$ cat src/rtl/cache_tag_controller.sv
// Set-associative tag/valid/dirty store with a lookup -> evict -> allocate FSM driving an external LRU tracker.
// Optional macro CACHE_TAG_DIRTY_TRACK_EN enables dirty tracking and the dirty-victim eviction handshake.
module cache_tag_controller #(
    parameter int NUM_SETS = 4,
    parameter int ASSOC    = 4,
    parameter int TAG_SIZE = 8
) (
    input  logic                        clk,
    input  logic                        reset,
    input  logic                        req_valid,
    output logic                        req_ready,
    input  logic [$clog2(NUM_SETS)-1:0] req_set,
    input  logic [TAG_SIZE-1:0]         req_tag,
    input  logic                        req_write,
    output logic                        resp_valid,
    output logic                        resp_hit,
    output logic [$clog2(ASSOC)-1:0]    resp_way,
    output logic [$clog2(NUM_SETS)-1:0] lru_set,
    output logic [$clog2(ASSOC)-1:0]    lru_selected_way,
    output logic                        lru_process,
    input  logic [$clog2(ASSOC)-1:0]    lru_victim_way,
    output logic                        evict_valid,
    input  logic                        evict_ready,
    output logic [TAG_SIZE-1:0]         evict_tag,
    output logic [$clog2(ASSOC)-1:0]    evict_way
);
    localparam int SET_W = $clog2(NUM_SETS);
    localparam int WAY_W = $clog2(ASSOC);

    typedef enum logic [1:0] {S_IDLE, S_LOOKUP, S_EVICT, S_ALLOC} state_t;

    state_t              r_state;
    logic [SET_W-1:0]    r_req_set;
    logic [TAG_SIZE-1:0] r_req_tag;
    logic                r_hit;
    logic [WAY_W-1:0]    r_way;
    logic                r_resp_valid;
    logic                r_resp_hit;
    logic [WAY_W-1:0]    r_resp_way;
    logic                r_lru_process;
    logic [WAY_W-1:0]    r_lru_sel;

    logic [TAG_SIZE-1:0] r_tag_mem [NUM_SETS][ASSOC];
    logic [ASSOC-1:0]    r_valid   [NUM_SETS];

    logic [ASSOC-1:0]    w_match;
    logic [ASSOC-1:0]    w_invalid;
    logic                w_hit;
    logic [WAY_W-1:0]    w_hit_way;
    logic                w_has_invalid;
    logic [WAY_W-1:0]    w_first_invalid;
    logic [WAY_W-1:0]    w_repl_way;

`ifdef CACHE_TAG_DIRTY_TRACK_EN
    logic                r_write;
    logic [ASSOC-1:0]    r_dirty [NUM_SETS];
    logic                r_evict_valid;
    logic [TAG_SIZE-1:0] r_evict_tag;
    logic [WAY_W-1:0]    r_evict_way;
    logic                w_repl_dirty;
`else
    logic                w_unused;
    assign w_unused = ^{req_write, evict_ready};
`endif

    // Hit detection uses the incoming request so the hit response is registered at acceptance.
    always_comb begin
        // NOTE: every always_comb output gets a default first so no path leaves it unassigned (no latch).
        w_match   = '0;
        w_invalid = '0;
        for (int w = 0; w < ASSOC; w++) begin
            w_match[w]   = r_valid[req_set][w] && (r_tag_mem[req_set][w] == req_tag);
            w_invalid[w] = !r_valid[r_req_set][w];
        end
    end

    always_comb begin
        w_hit           = 1'b0;
        w_hit_way       = '0;
        w_has_invalid   = 1'b0;
        w_first_invalid = '0;
        for (int w = ASSOC - 1; w >= 0; w--) begin
            if (w_match[w]) begin
                w_hit     = 1'b1;
                w_hit_way = WAY_W'(w);
            end
            if (w_invalid[w]) begin
                w_has_invalid   = 1'b1;
                w_first_invalid = WAY_W'(w);
            end
        end
    end

    assign w_repl_way = w_has_invalid ? w_first_invalid : lru_victim_way;

`ifdef CACHE_TAG_DIRTY_TRACK_EN
    assign w_repl_dirty = r_valid[r_req_set][w_repl_way] && r_dirty[r_req_set][w_repl_way];
`endif

    // NOTE: tag storage has no reset; valid bits alone decide whether a tag is meaningful.
    always_ff @(posedge clk) begin
        if (r_state == S_ALLOC) begin
            r_tag_mem[r_req_set][r_way] <= r_req_tag;
        end
    end

    always_ff @(posedge clk or posedge reset) begin
        if (reset) begin
            r_state       <= S_IDLE;
            r_req_set     <= '0;
            r_req_tag     <= '0;
            r_hit         <= 1'b0;
            r_way         <= '0;
            r_resp_valid  <= 1'b0;
            r_resp_hit    <= 1'b0;
            r_resp_way    <= '0;
            r_lru_process <= 1'b0;
            r_lru_sel     <= '0;
            for (int s = 0; s < NUM_SETS; s++) begin
                r_valid[s] <= '0;
            end
`ifdef CACHE_TAG_DIRTY_TRACK_EN
            r_write       <= 1'b0;
            r_evict_valid <= 1'b0;
            r_evict_tag   <= '0;
            r_evict_way   <= '0;
            for (int s = 0; s < NUM_SETS; s++) begin
                r_dirty[s] <= '0;
            end
`endif
        end else begin
            r_resp_valid  <= 1'b0;
            r_resp_hit    <= 1'b0;
            r_resp_way    <= '0;
            r_lru_process <= 1'b0;
            r_lru_sel     <= '0;
            case (r_state)
                S_IDLE: begin
                    if (req_valid) begin
                        r_req_set <= req_set;
                        r_req_tag <= req_tag;
                        r_hit     <= w_hit;
                        r_way     <= w_hit_way;
`ifdef CACHE_TAG_DIRTY_TRACK_EN
                        r_write   <= req_write;
`endif
                        if (w_hit) begin
                            r_resp_valid  <= 1'b1;
                            r_resp_hit    <= 1'b1;
                            r_resp_way    <= w_hit_way;
                            r_lru_process <= 1'b1;
                            r_lru_sel     <= w_hit_way;
                        end
                        r_state <= S_LOOKUP;
                    end
                end
                S_LOOKUP: begin
                    if (r_hit) begin
`ifdef CACHE_TAG_DIRTY_TRACK_EN
                        r_dirty[r_req_set][r_way] <= r_dirty[r_req_set][r_way] | r_write;
`endif
                        r_state <= S_IDLE;
                    end else begin
                        r_way <= w_repl_way;
`ifdef CACHE_TAG_DIRTY_TRACK_EN
                        if (w_repl_dirty) begin
                            r_evict_valid <= 1'b1;
                            r_evict_tag   <= r_tag_mem[r_req_set][w_repl_way];
                            r_evict_way   <= w_repl_way;
                            r_state       <= S_EVICT;
                        end else
`endif
                        begin
                            r_resp_valid  <= 1'b1;
                            r_resp_way    <= w_repl_way;
                            r_lru_process <= 1'b1;
                            r_lru_sel     <= w_repl_way;
                            r_state       <= S_ALLOC;
                        end
                    end
                end
                S_EVICT: begin
`ifdef CACHE_TAG_DIRTY_TRACK_EN
                    if (evict_ready) begin
                        r_evict_valid <= 1'b0;
                        r_evict_tag   <= '0;
                        r_evict_way   <= '0;
                        r_resp_valid  <= 1'b1;
                        r_resp_way    <= r_way;
                        r_lru_process <= 1'b1;
                        r_lru_sel     <= r_way;
                        r_state       <= S_ALLOC;
                    end
`else
                    r_state <= S_IDLE;
`endif
                end
                S_ALLOC: begin
                    r_valid[r_req_set][r_way] <= 1'b1;
`ifdef CACHE_TAG_DIRTY_TRACK_EN
                    r_dirty[r_req_set][r_way] <= r_write;
`endif
                    r_state <= S_IDLE;
                end
                default: r_state <= S_IDLE;
            endcase
        end
    end

    // Ready is gated by reset so it reads 0 while reset is held even though the state is IDLE.
    assign req_ready        = (r_state == S_IDLE) && !reset;
    assign lru_set          = (r_state == S_IDLE) ? '0 : r_req_set;
    assign resp_valid       = r_resp_valid;
    assign resp_hit         = r_resp_hit;
    assign resp_way         = r_resp_way;
    assign lru_process      = r_lru_process;
    assign lru_selected_way = r_lru_sel;

`ifdef CACHE_TAG_DIRTY_TRACK_EN
    assign evict_valid = r_evict_valid;
    assign evict_tag   = r_evict_tag;
    assign evict_way   = r_evict_way;
`else
    assign evict_valid = 1'b0;
    assign evict_tag   = '0;
    assign evict_way   = '0;
`endif

endmodule

$ cat config.mk
export PLATFORM = asap7
export DESIGN_NAME = cache_tag_controller
export DESIGN_NICKNAME = d
export VERILOG_FILES = /design/src/rtl/cache_tag_controller.sv
export SDC_FILE = /design/constraint.sdc
export NUM_CORES = 1
export LEC_CHECK = 0
export BUFFER_PORTS_ARGS = -buffer_cell BUFx4_ASAP7_75t_R
export CORE_UTILIZATION = 47
export CORNER = TC
export CTS_CLUSTER_SIZE = 40
export DETAILED_ROUTE_END_ITERATION = 12
export GPL_ROUTABILITY_DRIVEN = 1
export PLACE_DENSITY = 0.66
export SYNTH_ARGS = -nofsm -noshare
export SYNTH_HDL_FRONTEND = slang
export SYNTH_SLANG_ARGS = --single-unit
$ cat constraint.sdc
# times in ps, capacitances in fF
create_clock -name clk -period 405 [get_ports clk]
set_input_delay 81 -clock clk [delete_from_list [all_inputs] [get_ports clk]]
set_output_delay 81 -clock clk [all_outputs]
set_load 1 [all_outputs]
==> results of run 1 <==
## final timing paths
| path | startpoint | end | slack [ps] |
|---|---|---|---|
| setup / recovery | r_req_set[0] | r_tag_mem[3][22] | 52 |
| hold / removal | req_tag[4] | r_req_tag[4] | 35 |
| setup reg to reg | r_req_set[0] | r_tag_mem[3][22] | 52 |
| hold reg to reg | r_tag_mem[2][2] | r_tag_mem[2][2] | 51 |
| max in group asynchronous | reset | r_valid[13] | 322 |
| min in group asynchronous | reset | r_valid[8] | 46 |
## final cells by class
class                      instances  area, um^2  area share
clock buffer                      25        5.76      0.0423
clock inverter                     7       0.977     0.00717
inverter                          78        3.41      0.0250
multi-input combinational        619        63.5       0.466
sequential                       163        50.6       0.371
tap                              120        3.50      0.0257
tie                               46        2.01      0.0148
timing repair buffer              63        6.44      0.0473
## metal layers
metal / track usage / part of all wire / vias up
M1: - / - / 3236
M4: 0.0235 / 0.086 / 43
M7: 0 / 0 / -
M6: 0 / 0 / 0
M2: 0.234 / 0.41 / 4833
M5: 0.0151 / 0.011 / 0
M3: 0.195 / 0.50 / 453
## cell families (layout without fill, tap and decap cells)
| group | after synthesis | count (layout) | synth area share |
|---|---|---|---|
| AOI/OAI and AO/OA | 307 | 307 | 0.272 |
| xor gates and xnor gates | 22 | 22 | 0.0282 |
| other | 2 | 46 | 0.000699 |
| and+or+nand+nor | 290 | 290 | 0.208 |
| DFF | 163 | 163 | 0.404 |
| buffers and inverters | 168 | 173 | 0.0875 |
## state kept, by name, indices dropped and copies added (netlist names), 2 cells and up
signal and count:
r_way 2, r_state 2, r_req_set 2, r_tag_mem 128, r_req_tag 8, r_valid 16
lru_selected_way 2
## power by group through the flow
stage               clock (mW)  sequential [mW]  combinational, mW
CTS                      0.518            0.915              0.685
finish                   0.516            0.914              0.687
detailed placement           0            0.931              0.683
global route             0.531            0.924              0.718
global placement             0            0.931              0.678
floorplan                    0            0.876              0.640
## layout by cell type (no fill, tap or decap), drive strengths merged, types with 3 or more instances in the layout
cell | synthesis | routed
INV | 78 | 84
AOI22 | 3 | 3
DFFHQN | 128 | 128
OA21 | 70 | 70
TIELO | 1 | 11
AND2 | 21 | 21
AOI21 | 88 | 88
TIEHI | 1 | 35
OA22 | 3 | 3
AO21 | 55 | 55
OAI21 | 29 | 29
XNOR2 | 21 | 21
OR2 | 17 | 17
BUF | 90 | 88
AND4 | 7 | 7
OR3 | 16 | 16
DFFASRHQN | 35 | 35
OA211 | 50 | 50
OR4 | 3 | 3
AO211 | 3 | 3
NOR2 | 12 | 12
AND3 | 90 | 90
NAND2 | 118 | 118
## stage by stage
stage	area (um^2)	setup slack, ps	power (mW)
after CTS	136	58.8	2.12
after global routing	136	44.6	2.17
after global placement	129	4.60	1.61
after detailed placement	129	3.37	1.61
final	136	51.5	2.12
after floorplan	127	59.1	1.52
==> results.txt, run 1 <==
* Filler Cell Count: roughly 1300
- Proportion of power drawn by flip-flops and latches: 0.432
- Total buffers and inverters traversed by the critical path: 1
* Sw power: between 700 and 800 uW
- Pwr dens: roughly 16000 mW/mm^2
- The biggest area contributor in the post-synthesis netlist is DFFHQNx1_ASAP7_75t_R.
- Max cap viols: 0
- Arrival time worst endpoint: around 430 ps
- Mean number of vias per cell: 7.64
* Count of endpoints failing setup in the final report: 0
- The share of total power dissipated in the clock network is 0.244.
- Final net count: around 1000
- Cell depth of the worst setup path: 4
- Number of buffers between clock root and the deepest sink: 2
* Critical Path Max Stage Delay: 100 ps
- Insertion delay of the later-clocked pin in the worst-skew pair: roughly 88 ps
* Switching share of total power: 0.336
* Critical path fanouts, max: 16
- Crit share post-route: 0.873
- Of the cells placed in the final design, the portion with a size suffix greater than 1 is 0.284.
- The tightest min-delay check is of the in2reg type.
- Detailed Routing Iterations Pass 1: 4
* Maximum number of pins on one net before global-route repair: 36
* Via count of the routed design: about 8600
- Summed over all nets, wire length on M3 after detailed routing comes to between 1 and 1.5 mm.
- Cell count after synthesis: 952
* Count of distinct cell types in the synthesized netlist: 38
- The first global-routing pass estimated around 4 mm of wire.
- For this block, the initial DRC count from the detailed router was around 190.
* Clock tree from TritonCTS: built
* CP Cell Sequence: BUFx3 > NOR2x1 > NAND2x1 > OA21x2
* Combinational Power Share: 0.324
- STA puts the critical path data required time at between 400 and 500 ps.
- Number of sinks handled by clock tree synthesis: ~160
- Buffer count from post-CTS setup fixing: 0
- Category of the worst setup path capture point: flop
- The clock tree synthesis step divided the H-tree into 4 levels.
* Number of buffers added by the clock tree synthesis step: 17
* Number of I/O pins: 38
* Final critical-path required period: about 350 ps
- The initial utilization of the core area, before any placement, comes to 0.475.
- Cell class contributing the biggest share of worst-path delay: simple AND/OR/NAND/NOR gates
- The cell area that synthesis handed to floorplanning was 125 um^2.
- Worst hold path stage count: 2
- Global-route congestion overflow total: 0
* Portion of synthesized cell area occupied by the leading cell type: 0.298
* Sum of negative setup slack: 0 ps
* Area of the die: ~340 um^2
* CP max-delay cell: NAND2x1_ASAP7_75t_R
- Measured in cells, the most critical reg-to-reg path has a length of 4.
- Post-route non-filler standard cell count: 1121
* Worst-case vdd ir drop: 6.70 mV
- Based on the critical path, the design can be clocked at up to 2.83 GHz.
* Overall routed net length: roughly 2.7 mm
- Dominant synthesized flop cell: DFFHQNx1_ASAP7_75t_R
- Sequential area share after synthesis: 0.404
- The flow ran to the end, and the final reports show no timing, DRC or antenna violations.
* Core utilization of the finished layout: 0.517
- Most common cell in the netlist: DFFHQNx1_ASAP7_75t_R
* Maximum clock skew at final layout: 7.99 ps
- Clock root cell: BUFx4_ASAP7_75t_R
- The number of antenna diodes in the final layout is 0.
- A synthesized cell averages about 0.13 um^2.
- Power Internal: around 1.4 mW
* Launching element type of the critical path: flop
- Number of hold-slack violations in the final timing report: 0
* M2 layer wirelength in the final routing: around 1.1 mm
- Routability-driven placement finished with a final weighted congestion of ~0.57.
- Once detailed placement completed, the half-perimeter wirelength came to between 1.5 and 2 mm.
* Async S/R FF share, synth: 0.215
* Synth-to-Final Area Change: 8.84%
* Global-route usage over all layers: 0.0959
* Cell count after placement: around 1100
* Via count of the first global-routing pass: about 7600
- Measured along the y axis, the die boundary spans 18.3 um.
* Residual DRC count: 0
* Routed length on M4: between 200 and 250 um
- Final hold analysis gives a worst-case slack of 34.8 ps.
* Count of warnings emitted by yosys: 1
- Dividing the detail-routed wire length by the instance count gives ~2.4 um.
- In this run the horizontal extent of the chip is between 15 and 20 um.
* Input/output buffers: 24
* RSZ-0062 raised after global routing: false
- Total number of placement rows: 60
- The max-slew violation count is 0.
- Worst-path clk slew: around 17 ps
- Number of cells upsized or downsized after cts: 0
* Critical setup path kind: reg2reg
- Number of routed nets with antenna violations: 0
- Placeable core area: 263 um^2
- Worst slew pin tran: around 160 ps
- Most instantiated cells after synthesis: 128 x DFFHQNx1_ASAP7_75t_R, 118 x NAND2x1_ASAP7_75t_R, 90 x AND3x1_ASAP7_75t_R, 88 x AOI21x1_ASAP7_75t_R, 78 x INVx1_ASAP7_75t_R
- Buffers inserted to repair hold after CTS numbered 0.
- In this run the static leakage power is 117 nW.
- In this run the tightest slew margin relative to its limit is 0.485.
- Cells taking the most area after synthesis: DFFHQNx1_ASAP7_75t_R 30%, DFFASRHQNx1_ASAP7_75t_R 11%, NAND2x1_ASAP7_75t_R 8.2%
- The synthesized design contains ~160 register bits.
(Power assumes the default switching activity.)
==> inputs of run 2 (changes only) <==
--- a/config.mk
+++ b/config.mk
@@ -5,13 +5,14 @@
 export SDC_FILE = /design/constraint.sdc
 export NUM_CORES = 1
 export LEC_CHECK = 0
+export ABC_AREA = 1
 export BUFFER_PORTS_ARGS = -buffer_cell BUFx4_ASAP7_75t_R
 export CORE_UTILIZATION = 47
 export CORNER = TC
 export CTS_CLUSTER_SIZE = 40
 export DETAILED_ROUTE_END_ITERATION = 12
 export GPL_ROUTABILITY_DRIVEN = 1
-export PLACE_DENSITY = 0.66
+export PLACE_DENSITY = 0.65
 export SYNTH_ARGS = -nofsm -noshare
 export SYNTH_HDL_FRONTEND = slang
 export SYNTH_SLANG_ARGS = --single-unit
==> run 2 against run 1 <==
First-iteration DRC count decreased by 22%. Cell count increased by 16%. Hold slack got worse by 4.2 ps. Cell area grew 8.4%. Critical path type is now reg2out. Critical endpoint is now lru_set[1]. Highest routed layer unchanged.
==> results.txt, run 2 <==
- Result of the run: finished, final reports clean (unchanged).
- The transition at the pin with the smallest max-transition slack was 173 ps (was 165 ps).
* Via count of the routed design: 9028 (was 8565)
* Synth-to-Final Area Change: 5.05% (was 8.84%)
* Die Ht: 19.3 um (was 18.3 um)
- RSZ-0062 raised after global routing: false (unchanged).
* HP Class: in2reg (unchanged)
- The average routed wire per standard cell was 2.02 um (was 2.38 um).
- The number of placement rows came to 63 (was 60).
* Final Worst Setup Slack: 60.2 ps (was 51.5 ps)
* Async S/R FF share, synth: 0.215 (unchanged)
- The global-route usage over all layers was 0.0884 (was 0.0959).
* Routed length on M4: 178 um (was 230 um)
- Cell count after synthesis: 1146 (was 952)
* Crit share post-route: 0.851 (was 0.873)
* Synthesized area per cell: 0.123 um^2 (was 0.131 um^2)
* Registers with the highest flip-flop counts: r_tag_mem (128), r_valid (16), r_req_tag (8) (unchanged)
- The most repeated cell in the gate-level netlist after synthesis is NOR2x1_ASAP7_75t_R (was DFFHQNx1_ASAP7_75t_R).
- Number of sinks handled by clock tree synthesis: 163 (unchanged)
- The fmax came to 2.90 GHz (was 2.83 GHz).
- Category of the worst setup path capture point: output port (was flop)
- Input/output buffers: 24 (unchanged)
* Hold-fix buffers at CTS: 0 (unchanged)
* Worst-case headroom to the max-slew limit: 0.461 (was 0.485)
- The M2 wire length was 1.16 mm (was 1.08 mm).
- The largest register by flop count is r_tag_mem (unchanged).
* Critical path fanouts, max: 7 (was 16)
* Final cell area excluding filler cells: 148 um^2 (was 136 um^2)
* Number of buffers added by the clock tree synthesis step: 17 (unchanged)
- The maximum resistive drop on vdd came to 5.14 mV (was 6.70 mV).
- The floorplan die area came to 372 um^2 (was 336 um^2).
* Launching element type of the critical path: flop (unchanged)
- The setup-violating endpoint count in the final report was 0 (unchanged).
- Most instantiated cells after synthesis: 234 x NOR2x1_ASAP7_75t_R, 151 x AO21x1_ASAP7_75t_R, 130 x INVx1_ASAP7_75t_R, 128 x DFFHQNx1_ASAP7_75t_R, 101 x OAI21x1_ASAP7_75t_R (was 128 x DFFHQNx1_ASAP7_75t_R, 118 x NAND2x1_ASAP7_75t_R, 90 x AND3x1_ASAP7_75t_R, 88 x AOI21x1_ASAP7_75t_R, 78 x INVx1_ASAP7_75t_R).
- The maximum number of pins on one net before global-route repair came to 58 (was 36).
- The worst setup timing slack at the placement stage is 11.4 ps (was 3.37 ps).
- The area of the core came to 293 um^2 (was 263 um^2).
* Max cap viols: 0 (unchanged)
- Number of diodes: 0 (unchanged)
- Synthesized cell area: 141 um^2 (was 125 um^2)
- The die width came to 19.3 um (was 18.3 um).
* Total power after layout: 2.26 mW (was 2.12 mW)
* Share of cells above drive strength 1: 0.126 (was 0.284)
* Number of buffers between clock root and the deepest sink: 2 (unchanged)
* Core utilization of the finished layout: 0.504 (was 0.517)
- Drt initial violations: 150 (was 192)
- The count of non-filler cells in the finished layout came to 1300 (was 1121).
- The Yosys warning count was 1 (unchanged).
* Residual DRC count: 0 (unchanged)
- # H-tree levels: 4 (unchanged)
* Buffer count from post-CTS setup fixing: 0 (unchanged)
* Half-perimeter wire length of the detailed placement result: 1.80 mm (was 1.77 mm)
* Via count of the first global-routing pass: 7982 (was 7642)
- Cell count after placement: 1268 (was 1089)
* Synthesis-stage register bit count: 163 (unchanged)
- The number of primary I/O pins came to 38 (unchanged).
* Sequential area share after synthesis: 0.360 (was 0.404)
- Cells taking the most area after synthesis: DFFHQNx1_ASAP7_75t_R 27%, NOR2x1_ASAP7_75t_R 15%, DFFASRHQNx1_ASAP7_75t_R 9.4% (was DFFHQNx1_ASAP7_75t_R 30%, DFFASRHQNx1_ASAP7_75t_R 11%, NAND2x1_ASAP7_75t_R 8.2%)
- The number of cells upsized or downsized after cts was 0 (unchanged).
- The maximum clock skew at final layout was 8.27 ps (was 7.99 ps).
- The number of nets with antenna violations after detailed routing is 0 (unchanged).
- Critical setup path kind: reg2out (was reg2reg)
* Sum of negative setup slack: 0 ps (unchanged)
- Detailed Routing Iterations Pass 1: 3 (was 4)
- Flip-flop count of the largest register, all copies and words added: 128 (unchanged)
- The number of nets in the finished design came to 1178 (was 1005).
- Arrival time worst endpoint: 264 ps (was 427 ps)
- Global-route wire length before repair: 4.12 mm (was 4.07 mm)
* Number of hold-slack violations in the final timing report: 0 (unchanged)
- Instance area after placement: 142 um^2 (was 129 um^2)
- The cell leakage power was 111 nW (was 117 nW).
- The top cell type's share of synthesized area came to 0.266 (was 0.298).
- The clock latency reported for the late side of the worst-skew pair came to 88 ps (about the same).
* Worst-path clk slew: 19 ps (was 17 ps)
- The via density per instance came to 6.94 (was 7.64).
- RD Place Congestion: 0.547 (was 0.572)
- Most used cells in the layout excluding fill and tap cells: 234 x NOR2x1_ASAP7_75t_R, 151 x AO21x1_ASAP7_75t_R, 130 x INVx1_ASAP7_75t_R (was 128 x DFFHQNx1_ASAP7_75t_R, 118 x NAND2x1_ASAP7_75t_R, 90 x AND3x1_ASAP7_75t_R)
- Routed length on M3: 1.25 mm (was 1.33 mm)
- The CTS root buffer was BUFx4_ASAP7_75t_R (unchanged).
* Count of distinct cell types in the synthesized netlist: 36 (was 38)
- Global-route congestion overflow total: 0 (unchanged)
- The routed wire length came to 2.63 mm (was 2.67 mm).
* Pwr dens: 15300 mW/mm^2 (was 15500 mW/mm^2)
- The leading register cell type out of synthesis was DFFHQNx1_ASAP7_75t_R (unchanged).
- Largest area contributor in the netlist: DFFHQNx1_ASAP7_75t_R (unchanged)
* Data required time at the worst endpoint: 324 ps (was 478 ps)
- The worst hold slack was 30.6 ps (was 34.8 ps).
* Leading cell type in the layout, fill and taps excluded: NOR2x1_ASAP7_75t_R (was DFFHQNx1_ASAP7_75t_R)
* Number of max-slew violations in the final report: 0 (unchanged)
- The minimum clock period after layout is 345 ps (was 353 ps).
* Clock tree from TritonCTS: built (unchanged)
- The initial core utilization was 0.480 (was 0.475).
run 2: cell count changes after synthesis, sizes merged, moves of 8 or more:
| cell | delta |
|---|---|
| NAND3 | +11 |
| AOI21 | -36 |
| OA21 | -54 |
| AO21 | +96 |
| AND3 | -81 |
| OR3 | -11 |
| OAI21 | +72 |
| NOR2 | +224 |
| OA211 | -49 |
| NAND2 | -27 |
| NOR3 | +8 |
| INV | +55 |
| XNOR2 | -21 |
run 2: cell families after synthesis:
| family | after synthesis | share of synthesized area |
|---|---|---|
| xor+xnor | 3 | 0.00342 |
| buf+inv | 226 | 0.111 |
| simple gates | 409 | 0.267 |
| compound gates | 343 | 0.258 |
| other cells | 2 | 0.000623 |
| flops | 163 | 0.360 |
run 2: worst paths after layout:
path                       cells past startpoint  slack [ps]          from           end
min in group asynchronous                      3          46         reset    r_valid[3]
hold reg to reg                                1          57    r_valid[7]    r_valid[7]
setup reg to reg                               9          81  r_req_set[0]      r_way[1]
max in group asynchronous                      3         323         reset  r_req_tag[4]
setup / recovery                               3          60  r_req_set[1]    lru_set[1]
hold / removal                                 2          31    req_tag[3]  r_req_tag[3]
run 2: per-layer routing:
layer	up-vias	global-route usage	part of all wire
M7	-	0	0
M6	0	0	0
M5	0	0.0174	0.013
M4	26	0.0165	0.068
M3	369	0.174	0.48
M2	5023	0.223	0.44
M1	3610	-	-
run 2: critical path, stage by stage (launching register included):
cell and delay [ps]:
DFFASRHQNx1_ASAP7_75t_R 85, INVx1_ASAP7_75t_R 38, OA21x2_ASAP7_75t_R 28, BUFx4_ASAP7_75t_R 23
run 2: power breakdown:
group / internal [mW] / switching (mW) / leakage (nW)
Clock: 0.218 / 0.213 / 7.53
Combinational: 0.381 / 0.449 / 69.4
Sequential: 0.817 / 0.180 / 34.2
run 2: area by class of cell:
cell class              count  area, um^2
clock buffers              18        3.81
clock inverters            14        2.06
fillers                  1540         145
inverters                 133        5.93
multi-input cells         755        74.3
flip-flops and latches    163        50.6
well taps                 126        3.67
tie cells                  46        2.01
repair buffers             45        5.29
